**src/rtl/axi_default_pkg.sv**
```systemverilog
// ---------------------------------------------------------------------------
// axi_default_pkg
// Shared types and constants for the AXI default/error slave.
//   wr_state_t : write-path FSM states (address, data, response)
//   rd_state_t : read-path FSM states (idle, beat streaming)
//   AXI_RESP_* : AXI response encodings
// ---------------------------------------------------------------------------
package axi_default_pkg;

    typedef enum logic [1:0] {
        W_IDLE = 2'd0,
        W_DATA = 2'd1,
        W_RESP = 2'd2
    } wr_state_t;

    typedef enum logic {
        R_IDLE = 1'b0,
        R_DATA = 1'b1
    } rd_state_t;

    localparam logic [1:0] AXI_RESP_OKAY   = 2'b00;
    localparam logic [1:0] AXI_RESP_EXOKAY = 2'b01;
    localparam logic [1:0] AXI_RESP_SLVERR = 2'b10;
    localparam logic [1:0] AXI_RESP_DECERR = 2'b11;

endpackage

```
**src/rtl/axi_slave_default_resp_if.sv**
```systemverilog
// ---------------------------------------------------------------------------
// AXI_INF
// Interconnect AXI port bundle.
//   AW : WR_ADDR_{ID,ADDR,LEN,VALID,READY}
//   W  : WR_DATA, WR_DATA_{STRB,LAST,VALID,READY}
//   B  : WR_BACK_{ID,RESP,VALID,READY}
//   AR : RD_ADDR_{ID,ADDR,LEN,VALID,READY}
//   R  : RD_BACK_ID, RD_DATA, RD_DATA_{RESP,LAST,VALID,READY}
// Modport M drives requests, modport S drives responses/readies.
// ---------------------------------------------------------------------------
interface AXI_INF #(
    parameter int ID_W   = 4,
    parameter int ADDR_W = 32,
    parameter int DATA_W = 32
);
    logic [ID_W-1:0]     WR_ADDR_ID;
    logic [ADDR_W-1:0]   WR_ADDR;
    logic [7:0]          WR_ADDR_LEN;
    logic                WR_ADDR_VALID;
    logic                WR_ADDR_READY;

    logic [DATA_W-1:0]   WR_DATA;
    logic [DATA_W/8-1:0] WR_DATA_STRB;
    logic                WR_DATA_LAST;
    logic                WR_DATA_VALID;
    logic                WR_DATA_READY;

    logic [ID_W-1:0]     WR_BACK_ID;
    logic [1:0]          WR_BACK_RESP;
    logic                WR_BACK_VALID;
    logic                WR_BACK_READY;

    logic [ID_W-1:0]     RD_ADDR_ID;
    logic [ADDR_W-1:0]   RD_ADDR;
    logic [7:0]          RD_ADDR_LEN;
    logic                RD_ADDR_VALID;
    logic                RD_ADDR_READY;

    logic [ID_W-1:0]     RD_BACK_ID;
    logic [DATA_W-1:0]   RD_DATA;
    logic [1:0]          RD_DATA_RESP;
    logic                RD_DATA_LAST;
    logic                RD_DATA_VALID;
    logic                RD_DATA_READY;

    modport M (
        output WR_ADDR_ID, WR_ADDR, WR_ADDR_LEN, WR_ADDR_VALID,
        input  WR_ADDR_READY,
        output WR_DATA, WR_DATA_STRB, WR_DATA_LAST, WR_DATA_VALID,
        input  WR_DATA_READY,
        input  WR_BACK_ID, WR_BACK_RESP, WR_BACK_VALID,
        output WR_BACK_READY,
        output RD_ADDR_ID, RD_ADDR, RD_ADDR_LEN, RD_ADDR_VALID,
        input  RD_ADDR_READY,
        input  RD_BACK_ID, RD_DATA, RD_DATA_RESP, RD_DATA_LAST, RD_DATA_VALID,
        output RD_DATA_READY
    );

    modport S (
        input  WR_ADDR_ID, WR_ADDR, WR_ADDR_LEN, WR_ADDR_VALID,
        output WR_ADDR_READY,
        input  WR_DATA, WR_DATA_STRB, WR_DATA_LAST, WR_DATA_VALID,
        output WR_DATA_READY,
        output WR_BACK_ID, WR_BACK_RESP, WR_BACK_VALID,
        input  WR_BACK_READY,
        input  RD_ADDR_ID, RD_ADDR, RD_ADDR_LEN, RD_ADDR_VALID,
        output RD_ADDR_READY,
        output RD_BACK_ID, RD_DATA, RD_DATA_RESP, RD_DATA_LAST, RD_DATA_VALID,
        input  RD_DATA_READY
    );

endinterface

```
**src/rtl/axi_slave_default_resp.sv**
```systemverilog
// ---------------------------------------------------------------------------
// axi_slave_default_resp
// Default/error slave for an unmapped AXI slave port. Every write burst is
// drained and answered on B with RESP_CODE; every read burst returns LEN+1
// beats of RD_FILL with RESP_CODE. A saturating counter tallies completed
// error transactions. SILENT=1 turns the block into an all-zero tie-off.
// Ports:
//   clk     : sole clock
//   rstn    : synchronous active-low reset
//   AXI_S   : AXI_INF slave modport (AW, W, B, AR, R channels)
//   err_cnt : completed error transactions, saturating at all-ones
// ---------------------------------------------------------------------------
module axi_slave_default_resp
    import axi_default_pkg::*;
#(
    parameter bit          SILENT    = 1'b0,
    parameter logic [1:0]  RESP_CODE = AXI_RESP_DECERR,
    parameter logic [31:0] RD_FILL   = 32'hDEAD_BEEF,
    parameter int          ERR_CNT_W = 16
) (
    input  logic                 clk,
    input  logic                 rstn,
    AXI_INF.S                    AXI_S,
    output logic [ERR_CNT_W-1:0] err_cnt
);

    localparam int DW = $bits(AXI_S.RD_DATA);
    localparam int IW = $bits(AXI_S.WR_ADDR_ID);

    // RD_FILL repeated across the bus, truncated when the bus is narrower.
    function automatic logic [DW-1:0] fill_word();
        logic [DW-1:0] f;
        for (int i = 0; i < DW; i++) begin
            f[i] = RD_FILL[i % 32];
        end
        return f;
    endfunction

    function automatic logic [ERR_CNT_W-1:0] sat_add(input logic [ERR_CNT_W-1:0] a,
                                                     input logic [1:0]           inc);
        logic [ERR_CNT_W:0] s;
        s = {1'b0, a} + (ERR_CNT_W + 1)'(inc);
        if (s[ERR_CNT_W]) begin
            return '1;
        end
        return s[ERR_CNT_W-1:0];
    endfunction

    if (SILENT) begin : g_silent
        assign AXI_S.WR_ADDR_READY = 1'b0;
        assign AXI_S.WR_DATA_READY = 1'b0;
        assign AXI_S.WR_BACK_VALID = 1'b0;
        assign AXI_S.WR_BACK_ID    = '0;
        assign AXI_S.WR_BACK_RESP  = '0;
        assign AXI_S.RD_ADDR_READY = 1'b0;
        assign AXI_S.RD_DATA_VALID = 1'b0;
        assign AXI_S.RD_DATA_LAST  = 1'b0;
        assign AXI_S.RD_DATA       = '0;
        assign AXI_S.RD_DATA_RESP  = '0;
        assign AXI_S.RD_BACK_ID    = '0;
        assign err_cnt             = '0;
    end else begin : g_active
        wr_state_t              wr_state_q, wr_state_d;
        rd_state_t              rd_state_q, rd_state_d;
        logic [IW-1:0]          wr_id_q;
        logic [IW-1:0]          rd_id_q;
        logic [7:0]             beat_cnt_q;
        logic [ERR_CNT_W-1:0]   err_cnt_q;
        // Holds the address READYs low through reset and for the reset edge
        // itself, so no output ever depends on rstn combinationally.
        logic                   ready_en_q;

        logic aw_hs, w_last_hs, b_hs, ar_hs, r_hs, r_last_hs;

        assign aw_hs     = AXI_S.WR_ADDR_VALID & AXI_S.WR_ADDR_READY;
        assign w_last_hs = AXI_S.WR_DATA_VALID & AXI_S.WR_DATA_READY & AXI_S.WR_DATA_LAST;
        assign b_hs      = AXI_S.WR_BACK_VALID & AXI_S.WR_BACK_READY;
        assign ar_hs     = AXI_S.RD_ADDR_VALID & AXI_S.RD_ADDR_READY;
        assign r_hs      = AXI_S.RD_DATA_VALID & AXI_S.RD_DATA_READY;
        assign r_last_hs = r_hs & AXI_S.RD_DATA_LAST;

        always_comb begin
            wr_state_d = wr_state_q;
            unique case (wr_state_q)
                W_IDLE:  if (aw_hs)     wr_state_d = W_DATA;
                W_DATA:  if (w_last_hs) wr_state_d = W_RESP;
                W_RESP:  if (b_hs)      wr_state_d = W_IDLE;
                default:                wr_state_d = W_IDLE;
            endcase
        end

        always_comb begin
            rd_state_d = rd_state_q;
            unique case (rd_state_q)
                R_IDLE:  if (ar_hs)     rd_state_d = R_DATA;
                R_DATA:  if (r_last_hs) rd_state_d = R_IDLE;
                default:                rd_state_d = R_IDLE;
            endcase
        end

        always_ff @(posedge clk) begin
            if (!rstn) begin
                wr_state_q <= W_IDLE;
                rd_state_q <= R_IDLE;
                beat_cnt_q <= '0;
                err_cnt_q  <= '0;
                ready_en_q <= 1'b0;
            end else begin
                wr_state_q <= wr_state_d;
                rd_state_q <= rd_state_d;
                ready_en_q <= 1'b1;
                if (ar_hs) begin
                    beat_cnt_q <= AXI_S.RD_ADDR_LEN;
                end else if (r_hs && !r_last_hs) begin
                    beat_cnt_q <= beat_cnt_q - 8'd1;
                end
                err_cnt_q <= sat_add(err_cnt_q, {1'b0, b_hs} + {1'b0, r_last_hs});
            end
        end

        // IDs are only observable while the matching response is valid.
        always_ff @(posedge clk) begin
            if (aw_hs) wr_id_q <= AXI_S.WR_ADDR_ID;
            if (ar_hs) rd_id_q <= AXI_S.RD_ADDR_ID;
        end

        // Data-type outputs are forced to zero outside their valid state so
        // that reset drives every output to zero.
        assign AXI_S.WR_ADDR_READY = ready_en_q && (wr_state_q == W_IDLE);
        assign AXI_S.WR_DATA_READY = (wr_state_q == W_DATA);
        assign AXI_S.WR_BACK_VALID = (wr_state_q == W_RESP);
        assign AXI_S.WR_BACK_ID    = (wr_state_q == W_RESP) ? wr_id_q : '0;
        assign AXI_S.WR_BACK_RESP  = (wr_state_q == W_RESP) ? RESP_CODE : 2'b00;
        assign AXI_S.RD_ADDR_READY = ready_en_q && (rd_state_q == R_IDLE);
        assign AXI_S.RD_DATA_VALID = (rd_state_q == R_DATA);
        assign AXI_S.RD_DATA_LAST  = (rd_state_q == R_DATA) && (beat_cnt_q == 8'd0);
        assign AXI_S.RD_DATA       = (rd_state_q == R_DATA) ? fill_word() : '0;
        assign AXI_S.RD_DATA_RESP  = (rd_state_q == R_DATA) ? RESP_CODE : 2'b00;
        assign AXI_S.RD_BACK_ID    = (rd_state_q == R_DATA) ? rd_id_q : '0;
        assign err_cnt             = err_cnt_q;
    end

endmodule
```
**src/flat_wrapper.sv**
```systemverilog
// flat-port wrapper written by rule: the top's interface ports become plain ports
module axi_slave_default_resp_flat import axi_default_pkg::*;
#(
    parameter bit          SILENT    = 1'b0,
    parameter logic [1:0]  RESP_CODE = AXI_RESP_DECERR,
    parameter logic [31:0] RD_FILL   = 32'hDEAD_BEEF,
    parameter int          ERR_CNT_W = 16
)
  (clk, rstn, err_cnt, AXI_S_WR_ADDR_ID, AXI_S_WR_ADDR, AXI_S_WR_ADDR_LEN, AXI_S_WR_ADDR_VALID, AXI_S_WR_ADDR_READY, AXI_S_WR_DATA, AXI_S_WR_DATA_STRB, AXI_S_WR_DATA_LAST, AXI_S_WR_DATA_VALID, AXI_S_WR_DATA_READY, AXI_S_WR_BACK_ID, AXI_S_WR_BACK_RESP, AXI_S_WR_BACK_VALID, AXI_S_WR_BACK_READY, AXI_S_RD_ADDR_ID, AXI_S_RD_ADDR, AXI_S_RD_ADDR_LEN, AXI_S_RD_ADDR_VALID, AXI_S_RD_ADDR_READY, AXI_S_RD_BACK_ID, AXI_S_RD_DATA, AXI_S_RD_DATA_RESP, AXI_S_RD_DATA_LAST, AXI_S_RD_DATA_VALID, AXI_S_RD_DATA_READY);
  AXI_INF AXI_S_i ();
  input  logic clk;
  input  logic rstn;
  output logic [ERR_CNT_W-1:0] err_cnt;
  input wire logic [$bits(AXI_S_i.WR_ADDR_ID)-1:0] AXI_S_WR_ADDR_ID;
  input wire logic [$bits(AXI_S_i.WR_ADDR)-1:0] AXI_S_WR_ADDR;
  input wire logic [$bits(AXI_S_i.WR_ADDR_LEN)-1:0] AXI_S_WR_ADDR_LEN;
  input wire logic [$bits(AXI_S_i.WR_ADDR_VALID)-1:0] AXI_S_WR_ADDR_VALID;
  output wire logic [$bits(AXI_S_i.WR_ADDR_READY)-1:0] AXI_S_WR_ADDR_READY;
  input wire logic [$bits(AXI_S_i.WR_DATA)-1:0] AXI_S_WR_DATA;
  input wire logic [$bits(AXI_S_i.WR_DATA_STRB)-1:0] AXI_S_WR_DATA_STRB;
  input wire logic [$bits(AXI_S_i.WR_DATA_LAST)-1:0] AXI_S_WR_DATA_LAST;
  input wire logic [$bits(AXI_S_i.WR_DATA_VALID)-1:0] AXI_S_WR_DATA_VALID;
  output wire logic [$bits(AXI_S_i.WR_DATA_READY)-1:0] AXI_S_WR_DATA_READY;
  output wire logic [$bits(AXI_S_i.WR_BACK_ID)-1:0] AXI_S_WR_BACK_ID;
  output wire logic [$bits(AXI_S_i.WR_BACK_RESP)-1:0] AXI_S_WR_BACK_RESP;
  output wire logic [$bits(AXI_S_i.WR_BACK_VALID)-1:0] AXI_S_WR_BACK_VALID;
  input wire logic [$bits(AXI_S_i.WR_BACK_READY)-1:0] AXI_S_WR_BACK_READY;
  input wire logic [$bits(AXI_S_i.RD_ADDR_ID)-1:0] AXI_S_RD_ADDR_ID;
  input wire logic [$bits(AXI_S_i.RD_ADDR)-1:0] AXI_S_RD_ADDR;
  input wire logic [$bits(AXI_S_i.RD_ADDR_LEN)-1:0] AXI_S_RD_ADDR_LEN;
  input wire logic [$bits(AXI_S_i.RD_ADDR_VALID)-1:0] AXI_S_RD_ADDR_VALID;
  output wire logic [$bits(AXI_S_i.RD_ADDR_READY)-1:0] AXI_S_RD_ADDR_READY;
  output wire logic [$bits(AXI_S_i.RD_BACK_ID)-1:0] AXI_S_RD_BACK_ID;
  output wire logic [$bits(AXI_S_i.RD_DATA)-1:0] AXI_S_RD_DATA;
  output wire logic [$bits(AXI_S_i.RD_DATA_RESP)-1:0] AXI_S_RD_DATA_RESP;
  output wire logic [$bits(AXI_S_i.RD_DATA_LAST)-1:0] AXI_S_RD_DATA_LAST;
  output wire logic [$bits(AXI_S_i.RD_DATA_VALID)-1:0] AXI_S_RD_DATA_VALID;
  input wire logic [$bits(AXI_S_i.RD_DATA_READY)-1:0] AXI_S_RD_DATA_READY;
  assign AXI_S_i.WR_ADDR_ID = AXI_S_WR_ADDR_ID;
  assign AXI_S_i.WR_ADDR = AXI_S_WR_ADDR;
  assign AXI_S_i.WR_ADDR_LEN = AXI_S_WR_ADDR_LEN;
  assign AXI_S_i.WR_ADDR_VALID = AXI_S_WR_ADDR_VALID;
  assign AXI_S_WR_ADDR_READY = AXI_S_i.WR_ADDR_READY;
  assign AXI_S_i.WR_DATA = AXI_S_WR_DATA;
  assign AXI_S_i.WR_DATA_STRB = AXI_S_WR_DATA_STRB;
  assign AXI_S_i.WR_DATA_LAST = AXI_S_WR_DATA_LAST;
  assign AXI_S_i.WR_DATA_VALID = AXI_S_WR_DATA_VALID;
  assign AXI_S_WR_DATA_READY = AXI_S_i.WR_DATA_READY;
  assign AXI_S_WR_BACK_ID = AXI_S_i.WR_BACK_ID;
  assign AXI_S_WR_BACK_RESP = AXI_S_i.WR_BACK_RESP;
  assign AXI_S_WR_BACK_VALID = AXI_S_i.WR_BACK_VALID;
  assign AXI_S_i.WR_BACK_READY = AXI_S_WR_BACK_READY;
  assign AXI_S_i.RD_ADDR_ID = AXI_S_RD_ADDR_ID;
  assign AXI_S_i.RD_ADDR = AXI_S_RD_ADDR;
  assign AXI_S_i.RD_ADDR_LEN = AXI_S_RD_ADDR_LEN;
  assign AXI_S_i.RD_ADDR_VALID = AXI_S_RD_ADDR_VALID;
  assign AXI_S_RD_ADDR_READY = AXI_S_i.RD_ADDR_READY;
  assign AXI_S_RD_BACK_ID = AXI_S_i.RD_BACK_ID;
  assign AXI_S_RD_DATA = AXI_S_i.RD_DATA;
  assign AXI_S_RD_DATA_RESP = AXI_S_i.RD_DATA_RESP;
  assign AXI_S_RD_DATA_LAST = AXI_S_i.RD_DATA_LAST;
  assign AXI_S_RD_DATA_VALID = AXI_S_i.RD_DATA_VALID;
  assign AXI_S_i.RD_DATA_READY = AXI_S_RD_DATA_READY;
  axi_slave_default_resp #(.SILENT(SILENT), .RESP_CODE(RESP_CODE), .RD_FILL(RD_FILL), .ERR_CNT_W(ERR_CNT_W)) u_core (.clk(clk), .rstn(rstn), .AXI_S(AXI_S_i), .err_cnt(err_cnt));
endmodule
```
**config.mk**
```make
export PLATFORM = asap7
export DESIGN_NAME = axi_slave_default_resp_flat
export DESIGN_NICKNAME = d
export VERILOG_FILES = /design/src/rtl/axi_default_pkg.sv /design/src/rtl/axi_slave_default_resp_if.sv /design/src/rtl/axi_slave_default_resp.sv /design/src/flat_wrapper.sv
export SDC_FILE = /design/constraint.sdc
export NUM_CORES = 1
export LEC_CHECK = 0
export ABC_CLOCK_PERIOD_IN_PS = 383
export BUFFER_PORTS_ARGS = -buffer_cell BUFx2_ASAP7_75t_R
export CELL_PAD_IN_SITES_DETAIL_PLACEMENT = 1
export CELL_PAD_IN_SITES_GLOBAL_PLACEMENT = 1
export CORE_MARGIN = 1
export CORE_UTILIZATION = 25
export CORNER = TC
export CTS_CLUSTER_SIZE = 30
export DETAILED_ROUTE_END_ITERATION = 6
export GPL_ROUTABILITY_DRIVEN = 0
export PLACE_DENSITY = 0.75
export SETUP_SLACK_MARGIN = 40.0
export SLEW_MARGIN = 15
export SYNTH_ARGS = -nofsm -noshare
export SYNTH_HDL_FRONTEND = slang
export SYNTH_SLANG_ARGS = --single-unit
```
**constraint.sdc**
```tcl
# times in ps, capacitances in fF
create_clock -name clk -period 383 [get_ports clk]
set_clock_uncertainty 15 [all_clocks]
set_input_delay 76.6 -clock clk [delete_from_list [all_inputs] [get_ports clk]]
set_output_delay 76.6 -clock clk [all_outputs]
set_load 2 [all_outputs]
```
# After elaboration in Yosys (flattened, before gate mapping)
# Index checks and enable logic that the tools add are counted.
# W data, S select, Z words.
dict set report totals {
  word_cells 51
  regBits 36
  inputBits 132
  output_inout_bits 66
}
dict set report classes {
  addsub 3
  reduce_logical 9
  n_eq_ne 5
  bitwise 8
  muxes 19
}
# op n
set ops {}
lappend ops {{$mux W16} 2}
lappend ops {{$mux W32} 1}
lappend ops {{$add A16 B2 Y17} 1}
lappend ops {{$mux W8} 2}
lappend ops {{$mux W2} 5}
lappend ops {{$logic_not A8 Y1} 1}
lappend ops {{$mux W4} 2}
lappend ops {{$sub A8 B1 Y8 const B} 1}
lappend ops {{$and A1 B1 Y1} 7}
lappend ops {{$pmux W2 S3} 1}
lappend ops {{$mux W1} 5}
lappend ops {{$logic_and A1 B1 Y1} 4}
lappend ops {{$ne A2 B2 Y1 const B} 2}
lappend ops {{$reduce_and A3 Y1} 1}
lappend ops {{$add A1 B1 Y2} 1}
lappend ops {{$eq A2 B1 Y1 const B} 1}
lappend ops {{$eq A2 B2 Y1 const B} 1}
lappend ops {{$logic_not A2 Y1} 1}
lappend ops {{$ne A2 B1 Y1 const B} 1}
lappend ops {{$pmux W1 S2} 1}
lappend ops {{$reduce_bool A2 Y1} 1}
lappend ops {{$logic_not A1 Y1} 1}
lappend ops {{$not A1 Y1} 1}

# Depth between registers and ports, before layout
# Gate-level depths: netlist of run 1.
dict set report depth {
  depth_word 8
  depth_mapped 11
  depth_no_buf 9
}

# Worst setup path before layout of run 1
# Ideal clock, no wire load.
dict set report synth_timing {
  path_type {flip-flop to flip-flop}
  startpoint {reg u_core.g_active.rd_state_q, in the netlist u_core.AXI_S.RD_DATA_VALID}
  endpoint {reg u_core.g_active.err_cnt_q[10], in the netlist u_core.err_cnt[10]}
  synth_period_minus_slack_ps 430.4
  n_path_buf 2
  stages_incl_launch_ff 12
  path_slack_ps -47.4
  required_ps 350.0
  t_arrival_ps 397.4
  setup_ps 17.9
  path_cell_list {DFFHQNx1 -> BUFx3 -> INVx2 -> AND2x2 -> NAND2x1 -> FAx1 -> INVx1 -> OR4x1 -> OR5x1 -> NOR2x1 -> BUFx6f -> OA21x2}
}
dict set report synth_between {
  elab_chain_cells 7
  word_cells_on_any_way 8
  classes_between {add/sub: 2; mux: 3; bitwise: 2; reduce/logical: 1}
}
# element line
set synth_rtl {}
lappend synth_rtl {{start, declared} axi_slave_default_resp.sv:64} ;# rd_state_t rd_state_q, rd_state_d;
lappend synth_rtl {{start signal, assigned} axi_slave_default_resp.sv:110} ;# rd_state_q <= rd_state_d;
lappend synth_rtl {{$and A1 B1 Y1 or $logic_and A1 B1 Y1 (tied branches)} {axi_slave_default_resp.sv:79, axi_slave_default_resp.sv:136}}
lappend synth_rtl {{$and A1 B1 Y1 *} axi_slave_default_resp.sv:80} ;# assign r_last_hs = r_hs & AXI_S.RD_DATA_LAST;
lappend synth_rtl {{$add A1 B1 Y2 *} axi_slave_default_resp.sv:117} ;# err_cnt_q <= sat_add(err_cnt_q, {1'b0, b_hs} + {1'b0, r_last_hs});
lappend synth_rtl {{$add A16 B2 Y17 *} axi_slave_default_resp.sv:42} ;# s = {1'b0, a} + (ERR_CNT_W + 1)'(inc);
lappend synth_rtl {{$mux W1} axi_slave_default_resp.sv:43} ;# if (s[ERR_CNT_W]) begin
lappend synth_rtl {{$mux W1} axi_slave_default_resp.sv:102} ;# if (!rstn) begin
lappend synth_rtl {{$mux W16 *} axi_slave_default_resp.sv:46} ;# return s[ERR_CNT_W-1:0];
lappend synth_rtl {{end signal, assigned} axi_slave_default_resp.sv:117}
lappend synth_rtl {{end, declared} axi_slave_default_resp.sv:68} ;# logic [ERR_CNT_W-1:0] err_cnt_q;
# Every way passes the cells marked *; elsewhere a longest branch is shown, timed or not. The select of a mux whose other input is x is not followed.
# A chain may end at the register's enable or synchronous reset.

# Worst setup path in the final report of run 1
dict set report layout_timing {
  startpoint {reg u_core.g_active.beat_cnt_q[1]}
  endpoint {reg u_core.g_active.err_cnt_q[13], in the netlist u_core.err_cnt[13]}
}
dict set report layout_between {
  elab_chain_cells 8
}
# element line
set layout_rtl {}
lappend layout_rtl {{start, declared} axi_slave_default_resp.sv:67} ;# logic [7:0] beat_cnt_q;
lappend layout_rtl {{start signal, assigned} axi_slave_default_resp.sv:113} ;# beat_cnt_q <= AXI_S.RD_ADDR_LEN;
lappend layout_rtl {{start signal, assigned} axi_slave_default_resp.sv:115} ;# beat_cnt_q <= beat_cnt_q - 8'd1;
lappend layout_rtl {{$logic_not A8 Y1 *} axi_slave_default_resp.sv:136} ;# assign AXI_S.RD_DATA_LAST = (rd_state_q == R_DATA) && (beat_cnt_q == 8'd0);
lappend layout_rtl {{$logic_and A1 B1 Y1 *} axi_slave_default_resp.sv:136}
lappend layout_rtl {{$and A1 B1 Y1 *} axi_slave_default_resp.sv:80}
lappend layout_rtl {{$add A1 B1 Y2 *} axi_slave_default_resp.sv:117}
lappend layout_rtl {{$add A16 B2 Y17 *} axi_slave_default_resp.sv:42}
lappend layout_rtl {{$mux W1} axi_slave_default_resp.sv:43}
lappend layout_rtl {{$mux W1} axi_slave_default_resp.sv:102}
lappend layout_rtl {{$mux W16 *} axi_slave_default_resp.sv:46}
# Marks and branches as above.

==> impl_metrics.ini, run 1 <==
[status]
status = complete, no violations

[worst_setup_path]
startpoint_type = register
cp.required_ps = 414
slowest_delay_ps = 64
arrival_ps = 401
crit_slowest_cell = OR5x1
critPathMaxFanout = 6
path_class = register to register
crit_chain = AND4x2 -> AND2x4 -> NAND2x2 -> FAx1 -> INVx1 -> OR5x1 -> OR4x1 -> NAND2x1 -> AND3x2
rrSetupSlack_ps = 13
cp-end-kind = register

[pwr]
clockPowerShare_pct = 34.2
switchingPower_uw = 82.03
p_comb_share_pct = 23.7
vdd_drop_max_mv = 2.921
intPower_uw = 220.5
p_leak_uw = 0.03938
powerDensity_nw_per_um2 = 7864
power_frac_seq_pct = 42.1
swShare_pct = 27.11

[placement]
dp_hpwl_um = 541.9
placed_area_um2 = 36.87
portBuffers = 81
pre_cts_slack_ps = -4.316

[synth]
ys_ff_latch = 36
yosys.cell_count.top_type = BUFx2
syn_inst = 248
synth.distinct_cells = 30
ys_seq_area_share_pct = 35.59
synthTopCellsByArea = DFFHQNx1, BUFx2, OA21x2
syn_area_um2 = 29.50
synthTopCellsByCount = BUFx2, DFFHQNx1, INVx1
yosysTopAreaCellShare_pct = 35.59
async_flop_share_pct = 0
ys_warn_count = 1
syn_area_per_cell_um2 = 0.1189
synth_area_leader_cell = DFFHQNx1
synth_flop_cell = DFFHQNx1

[floorplanning]
fp.dieW_um = 12.86
die-area_um2 = 165.4
num_io_pins = 198
rows = 39
die_height_um = 12.86
coreArea_um2 = 113.7
floorplan.initialDensity_pct = 25.94

[clock_network]
cts-root-buf = BUFx4
ctsHoldBuffers = 0
cts.sinks = 36
clk_latency_ps = 58
path_clk_slew_ps = 24
cts_buffer_depth = 2
cts_tree = built
cts_made_buffers = 5
htreeDepth = 2

[timing]
relSlewSlack_pct = 70.95
min_period_ps = 370.0
setup_ws_ps = 12.96
drv_slew = 0
rsz0062_at_grt = yes
worstMarginPinSlew_ps = 92.97
hold_viol_final = 0
tns_ps = 0
fmax_mhz = 2702
setup-violations-final = 0
fin_crit_sh_pct = 96.62

[layout]
nets = 457
area_growth_pct = 30.45
drive_above_1_share_pct = 53.54
final_area_um2 = 38.48
n_antenna_cell = 0
utilization_pct = 33.83

[route]
avgRoutedWirePerCell_um = 1.710
routed_via_density = 5.653
first_iter_violations = 47
firstDrtPassIters = 4
drc_errors = 0
detailroute.via_count = 2278
drt-total-wl_um = 689
postRouteAntennaNets = 0

[run]
maxCapViolations = 0

[global_routing]
grt_pass1_vias = 2343
grt_max_degree = 32
track_usage_pct = 5.074
grt_pass1_wl_um = 1077
grt_overflow = 0

[min_path]
worstHoldPathType = primary input to register
-- worst paths after layout --
check	startpoint	to	cells past startpoint
hold / removal	AXI_S_RD_ADDR_ID[2]	u_core.g_active.rd_id_q[2]$_DFFE_PP_	2
setup reg to reg	u_core.g_active.beat_cnt_q[1]$_SDFFE_PN0P_	u_core.err_cnt[13]$_SDFF_PN0_	9
setup / recovery	u_core.g_active.beat_cnt_q[1]$_SDFFE_PN0P_	u_core.err_cnt[13]$_SDFF_PN0_	9
hold reg to reg	u_core.err_cnt[15]$_SDFF_PN0_	u_core.err_cnt[15]$_SDFF_PN0_	1
-- final cells by class --
type                       count  area, um2
sequential                    36      10.51
multi-input combinational    140      14.62
inverter                      28      1.327
fill                         688      75.25
clock inverter                 1    0.07290
tap                           78      2.274
tie                            8     0.3499
clock buffer                   7      1.152
timing repair buffer         105      8.165
-- state kept, by name (all words and copies together) (netlist names) --
signal and cells:
u_core.g_active.ready_en_q 1, u_core.g_active.rd_id_q 4, u_core.g_active.wr_state_q 2, u_core.g_active.beat_cnt_q 8, u_core.AXI_S.RD_DATA_VALID 1, u_core.err_cnt 16
u_core.g_active.wr_id_q 4
-- through the flow --
stage          hold WS, ps  std cells  power [uW]
4_1_cts              23.58        402       303.6
3_5_place_dp         41.92        392       201.9
6_report             24.46        403       302.6
3_3_place_gp         41.64        392       200.9
2_1_floorplan        39.69        255       185.2
5_1_grt              22.73        403       310.4
-- cell usage in the layout (no fill, tap or decap) --
cell / count
NAND2x2: 1
DFFHQNx1: 35
TIELOx1: 8
XNOR2x2: 9
AO21x1: 9
AND2x2: 17
NOR2x1: 15
AND3x2: 1
BUFx3: 22
AO32x1: 1
DFFHQNx2: 1
OA222x2: 2
OR2x2: 3
AOI211x1: 2
NAND2x1: 9
XNOR2x1: 2
BUFx2: 80
AOI21x1: 5
BUFx4: 5
OR4x1: 4
AO22x1: 1
AND2x4: 1
INVx3: 1
OR3x1: 13
FAx1: 1
AND3x1: 8
BUFx6f: 2
AND4x1: 4
OAI21x1: 2
AND5x1: 2
OA211x2: 2
AND4x2: 1
OR5x1: 3
INVx1: 27
OA21x2: 22
BUFx4f: 1
BUFx24: 1
BUFx10: 1
INVx8: 1
-- kinds of logic (layout without fill, tap and decap cells) --
| kind of cell | Yosys count | after routing | synth area share [%] |
|---|---|---|---|
| xor+xnor | 11 | 11 | 6.080 |
| flops | 36 | 36 | 35.59 |
| other cells | 1 | 8 | 0.1483 |
| simple gates | 82 | 82 | 25.31 |
| compound gates | 46 | 46 | 17.05 |
| fa+ha+maj | 1 | 1 | 0.6920 |
| buf+inv | 71 | 141 | 15.13 |
-- power groups by stage --
stage	Combinational [uW]	Sequential, uW	Clock, uW
after floorplan	53.3	132	0
after global placement	69.0	132	0
after detailed placement	69.9	132	0
after CTS	71.3	127	105
after global routing	75.3	128	107
final	71.8	127	103
-- repair_timing --
item / 4_1_cts / 5_1_grt
setup endpoints to repair: 16 / 17
setup buffers: 2 / 1
gates resized for setup: 0 / 5
pin swaps: 8 / 1
endpoints found under the hold margin: 0 / 0
-- per-layer routing --
| layer | part of all wire [%] | wire [um] | up-vias | GRT usage (%) |
|---|---|---|---|---|
| M1 | - | - | 923 | - |
| M2 | 39 | 270 | 1173 | 10.71 |
| M3 | 47 | 323 | 116 | 9.584 |
| M4 | 7.3 | 50 | 66 | 2.223 |
| M5 | 6.4 | 44 | 0 | 2.445 |
| M6 | 0 | 0 | 0 | 0 |
| M7 | 0 | 0 | - | 0 |
-- worst max-delay path: cells and delay by family (launching register included) --
kind	cells	cell delay, ps
simple gates	7	236
flops	1	60
fa+ha+maj	1	26
buf+inv	1	21
Power figures use the tool's default switching activity.
==> run 2, diff against run 1 <==
ABC_AREA = 1   (was not set)
CORE_UTILIZATION = 27   (was 25)
GPL_TIMING_DRIVEN = 0   (was not set)
PLACE_DENSITY = 0.76   (was 0.75)
REMOVE_ABC_BUFFERS = 1   (was not set)
==> run 2 against run 1 <==
Critical path depth is 5 higher. Routed wire length is 3.8% higher. Design area is 10% higher. Via count is 4.3% higher. Sequential power hardly changed. Fmax is 1.1% lower. Synthesized cell count is 14% higher. Flip-flop and latch count stayed put. Critical path type unchanged.
==> impl_metrics.ini, run 2 <==
[timing]
relSlewSlack_pct = 21.26
whs_ps = 19.99
setup-violations-final = 0
rsz0062_at_grt = yes
fin_crit_sh_pct = 97.68
setup_ws_ps = 8.903
drv_slew = 0
worstMarginPinSlew_ps = 252.0
min_period_ps = 374.1
fmax_mhz = 2673
hold_viol_final = 0

[clock_network]
cts_tree = built
htreeDepth = 2
path_clk_slew_ps = 22
cts.sinks = 36
cts_buffer_depth = 2
clk_latency_ps = 55
cts_made_buffers = 5
cts-root-buf = BUFx4

[worst_setup_path]
cp-end-kind = register
critPathMaxFanout = 5
startpoint_type = register
path_class = register to register
cp.required_ps = 416
rrSetupSlack_ps = 9
r2r_cells = 14
arrival_ps = 407
r2r_start = u_core.g_active.beat_cnt_q[2]$_SDFFE_PN0P_
r2r_end = u_core.err_cnt[11]$_SDFF_PN0_

[pwr]
vdd_drop_max_mv = 2.130
clockPowerShare_pct = 25.1
swShare_pct = 31.39
p_leak_uw = 0.04022
p_comb_share_pct = 29.0
switchingPower_uw = 88.22
powerDensity_nw_per_um2 = 6623
power_frac_seq_pct = 45.8
intPower_uw = 192.8

[route]
dr_wl_m3_um = 314
drt-total-wl_um = 715
avgRoutedWirePerCell_um = 1.618
firstDrtPassIters = 3
postRouteAntennaNets = 0
first_iter_violations = 24
dr_wl_m4_um = 59
routed_via_density = 5.378
wl_m2_um = 309
detailroute.via_count = 2377
drc_errors = 0

[placement]
place_inst = 408
portBuffers = 81
dp_hpwl_um = 556
placed_area_um2 = 38.59
pre_cts_slack_ps = -60.44

[global_routing]
grt_pass1_wl_um = 1181
grt_overflow = 0
grt_pass1_vias = 2454
grt_max_degree = 32
track_usage_pct = 5.167

[min_path]
min_to = u_core.g_active.ready_en_q$_DFF_P_
holdCritStartpoint = rstn
worstHoldPathType = primary input to register
holdPathStages = 1

[layout]
n_antenna_cell = 0
mostFrequentLayoutCells = BUFx2, INVx1, DFFHQNx1
nets = 494
final_area_um2 = 42.43
area_growth_pct = 26.80
finalNonFillerCells = 442
drive_above_1_share_pct = 45.03
layout_commonest_cell = BUFx2
largest_register_ffs = 16

[synth]
synth_area_leader_cell = DFFHQNx1
synth_flop_cell = DFFHQNx1
ys_seq_area_share_pct = 31.37
syn_inst = 283
syn_area_um2 = 33.46
ys_ff_latch = 36
yosys.cell_count.top_type = BUFx2
yosysTopAreaCellShare_pct = 31.37
synth.distinct_cells = 29
ys_warn_count = 1
synthTopCellsByCount = BUFx2, INVx1, DFFHQNx1
async_flop_share_pct = 0
syn_area_per_cell_um2 = 0.1182
synthTopCellsByArea = DFFHQNx1, AOI21x1, BUFx2

[status]
status = complete, no violations

[floorplanning]
num_io_pins = 198
coreArea_um2 = 119.6
die_height_um = 13.13
die-area_um2 = 172.4
rows = 40
fp.dieW_um = 13.13
floorplan.initialDensity_pct = 27.99

[run]
maxCapViolations = 0
run 2: cell type report:
class | instances | area (um2)
Sequential cell | 36 | 10.51
Timing Repair Buffer | 107 | 8.413
Tap cell | 80 | 2.333
Tie cell | 8 | 0.3499
Clock buffer | 8 | 0.7727
Multi-Input combinational cell | 163 | 18.12
Fill cell | 752 | 77.13
Inverter | 40 | 1.925
run 2: repair_timing:
action | CTS | global route
gates resized for setup | 8 | 3
setup buffers | 20 | 6
endpoints found under the setup margin | 26 | 16
cloned | 0 | 0
hold buffers | 0 | 0
pin swaps | 19 | 12
run 2: worst max-delay path by stage:
stage	from	endpoint	slack, ps	cells past startpoint
after floorplan	u_core.AXI_S.RD_DATA_VALID$_SDFF_PN0_	u_core.err_cnt[10]$_SDFF_PN0_	-25	12
after global placement	u_core.AXI_S.RD_DATA_VALID$_SDFF_PN0_	u_core.err_cnt[13]$_SDFF_PN0_	-54	11
after detailed placement	u_core.AXI_S.RD_DATA_VALID$_SDFF_PN0_	u_core.err_cnt[8]$_SDFF_PN0_	-60	11
after CTS	u_core.g_active.beat_cnt_q[3]$_SDFFE_PN0P_	u_core.err_cnt[11]$_SDFF_PN0_	5	14
after global routing	u_core.g_active.beat_cnt_q[1]$_SDFFE_PN0P_	u_core.err_cnt[9]$_SDFF_PN0_	-9	14
final	u_core.g_active.beat_cnt_q[2]$_SDFFE_PN0P_	u_core.err_cnt[11]$_SDFF_PN0_	9	14
run 2: metrics by stage:
| step | utilization [%] | TNS, ps | total power [uW] |
|---|---|---|---|
| floorplan | - | -294.2 | 187.7 |
| global placement | 32.28 | -802.3 | 206.3 |
| detailed placement | 32.28 | -893.9 | 207.3 |
| CTS | 34.88 | 0 | 282.5 |
| global route | 35.49 | -48.40 | 291.8 |
| finish | 35.49 | 0 | 281.0 |
run 2: logic make-up (layout without fill, tap and decap cells):
kind of cell	count (synthesis)	after routing	synth area share [%]
compound gates	55	55	18.00
xor+xnor	14	14	6.710
fa+ha+maj	1	1	0.6100
buf+inv	83	155	15.86
flops	36	36	31.37
other cells	1	8	0.1307
simple gates	93	93	27.32
run 2: power groups by stage:
stage | Combinational (uW) | Sequential [uW] | Clock, uW
2_1_floorplan | 53.4 | 134 | 0
3_3_place_gp | 71.4 | 135 | 0
3_5_place_dp | 72.2 | 135 | 0
4_1_cts | 81.0 | 129 | 72.6
5_1_grt | 86.5 | 129 | 76.0
6_report | 81.6 | 129 | 70.6
run 2: metal layers:
layer	global-route usage, %	part of all wire [%]	vias up
M1	-	-	991
M2	11.84	43	1222
M3	9.587	44	127
M4	2.124	8.3	37
M5	1.747	4.3	0
M6	0	0	0
M7	0	0	-
run 2: critical path: stages, from the launching register on:
cell and delay (ps):
DFFHQNx1 59, NAND2x1 28, NOR2x2 20, NAND3x2 18, INVx3 12, NAND2x2 15
FAx1 35, NAND2x2 28, NOR2x2 19, NAND2x2 18, NOR2x2 24, BUFx3 26
AO21x1 23, NAND2x1 13, AOI21x1 11
==> run 3, diff against run 2 <==
CTS_BUF_LIST = BUFx8_ASAP7_75t_R   (was not set)
TNS_END_PERCENT = 1   (was not set)
==> run 3 against run 2 <==
Flip-flop and latch count did not move. First-iteration DRC count increased by 46%. Register-to-register slack improved by 5 ps. Sequential share of layout area grew 0.15 points. Final cell count shrank 0.90%. Combinational power is essentially flat. Die area unchanged. Worst setup slack better by 5.2 ps. Count of clock-buffer cells in the layout fell by 2. Sequential power about the same. Total power grew 8.4%.
==> impl_metrics.ini, run 3 (same netlist as run 2, synthesis figures left out) <==
[timing]
fin_crit_sh_pct = 96.32
worstMarginPinSlew_ps = 175.7
hold_viol_final = 0
relSlewSlack_pct = 45.09
tns_ps = 0
fmax_mhz = 2711
min_period_ps = 368.9
setup-violations-final = 0
drv_slew = 0
rsz0062_at_grt = yes
whs_ps = 29.86

[layout]
mostFrequentLayoutCells = BUFx2, INVx1, DFFHQNx1
largest_register_ffs = 16
finalNonFillerCells = 438
fill_cells = 752
layout_commonest_cell = BUFx2
nets = 490
n_antenna_cell = 0
drive_above_1_share_pct = 42.46
area_growth_pct = 26.01

[clock_network]
cts-root-buf = BUFx8
cts_made_buffers = 5
cts_tree = built
htreeDepth = 2
path_clk_slew_ps = 15
ctsHoldBuffers = 0
cts_buffer_depth = 2
cts.sinks = 36
clk_latency_ps = 47

[worst_setup_path]
startpoint_type = register
arrival_ps = 397
crit_slowest_cell = DFFHQNx1
critPathMaxFanout = 5
cp.required_ps = 411
cp-end-kind = register
slowest_delay_ps = 56
path_class = register to register
crit_family = simple AND/OR/NAND/NOR gates
rrSetupSlack_ps = 14
crit_buf_inv = 2
crit_chain = NAND2x1 -> NOR2x2 -> NAND3x2 -> INVx3 -> NAND2x2 -> FAx1 -> NAND2x2 -> NOR2x2 -> NAND2x2 -> NOR2x2 -> BUFx3 -> AO21x1 -> NAND2x1 -> AOI21x1

[pwr]
vdd_drop_max_mv = 2.644
p_leak_uw = 0.03945
fin_total_pwr_uw = 304.6
powerDensity_nw_per_um2 = 7224

[floorplanning]
die-area_um2 = 172.4
fp.dieW_um = 13.13
floorplan.initialDensity_pct = 27.99
num_io_pins = 198
rows = 40
die_height_um = 13.13
coreArea_um2 = 119.6

[route]
first_iter_violations = 35
postRouteAntennaNets = 0
avgRoutedWirePerCell_um = 1.621
drc_errors = 0
drt-total-wl_um = 710
routed_via_density = 5.377
firstDrtPassIters = 3
detailroute.via_count = 2355

[placement]
dp_hpwl_um = 556
place_inst = 408
portBuffers = 81

[global_routing]
grt_max_degree = 32
grt_pass1_wl_um = 1176
grt_overflow = 0
track_usage_pct = 5.143
grt_pass1_vias = 2465

[min_path]
worstHoldPathType = primary input to register

[status]
status = complete, no violations

[run]
maxCapViolations = 0
==> run 3: final timing paths <==
check	endpoint	depth (start not counted)	from
worst max-delay path	u_core.err_cnt[11]$_SDFF_PN0_	14	u_core.g_active.beat_cnt_q[2]$_SDFFE_PN0P_
worst max register to register	u_core.err_cnt[11]$_SDFF_PN0_	14	u_core.g_active.beat_cnt_q[2]$_SDFFE_PN0P_
worst min-delay path	u_core.g_active.ready_en_q$_DFF_P_	1	rstn
worst min register to register	u_core.err_cnt[15]$_SDFF_PN0_	1	u_core.err_cnt[15]$_SDFF_PN0_
==> run 3: routing by layer <==
metal  routed length (um)  global-route usage, %  vias to the layer above  part of all wire (%)
M1                      -                      -                      984                     -
M2                    306                  11.64                     1215                    43
M3                    315                  9.621                      118                    44
M4                     57                  2.169                       38                   8.0
M5                     31                  1.747                        0                   4.4
M6                      0                      0                        0                     0
M7                      0                      0                        -                     0
==> run 3: layout make-up <==
type	count	area, um2	area share, %
multi-input combinational	163	17.86	42.36
sequential	36	10.51	24.93
timing repair buffer	103	8.063	19.12
tap	80	2.333	5.532
inverter	40	1.910	4.530
clock buffer	6	1.050	2.490
tie	8	0.3499	0.8299
clock inverter	2	0.08748	0.2075
==> run 3: where the power goes <==
group	total, uW	internal [uW]	switching [uW]
sequential	130	123	6.45
combinational	81.7	37.0	44.6
clock	93.0	54.1	39.0
==> run 3: worst reg2reg max path, stage by stage, from the launching register on <==
cell and delay [ps]:
DFFHQNx1 56, NAND2x1 28, NOR2x2 20, NAND3x2 18, INVx3 12, NAND2x2 15
FAx1 35, NAND2x2 28, NOR2x2 20, NAND2x2 19, NOR2x2 25, BUFx3 27
AO21x1 23, NAND2x1 13, AOI21x1 11
==> run 3: what timing repair did <==
action / CTS / global route
setup endpoints to repair: 24 / 22
gates resized for setup: 5 / 0
pin swaps: 11 / 14
setup buffers: 17 / 3
==> run 3: stage by stage <==
stage / utilization [%] / setup WS (ps) / instance area, um2
after floorplan: - / -24.88 / 30.36
after global placement: 32.28 / -54.11 / 38.59
after detailed placement: 32.28 / -60.44 / 38.59
after CTS: 34.80 / 4.383 / 41.61
after global routing: 35.27 / -6.283 / 42.17
final: 35.27 / 14.10 / 42.17
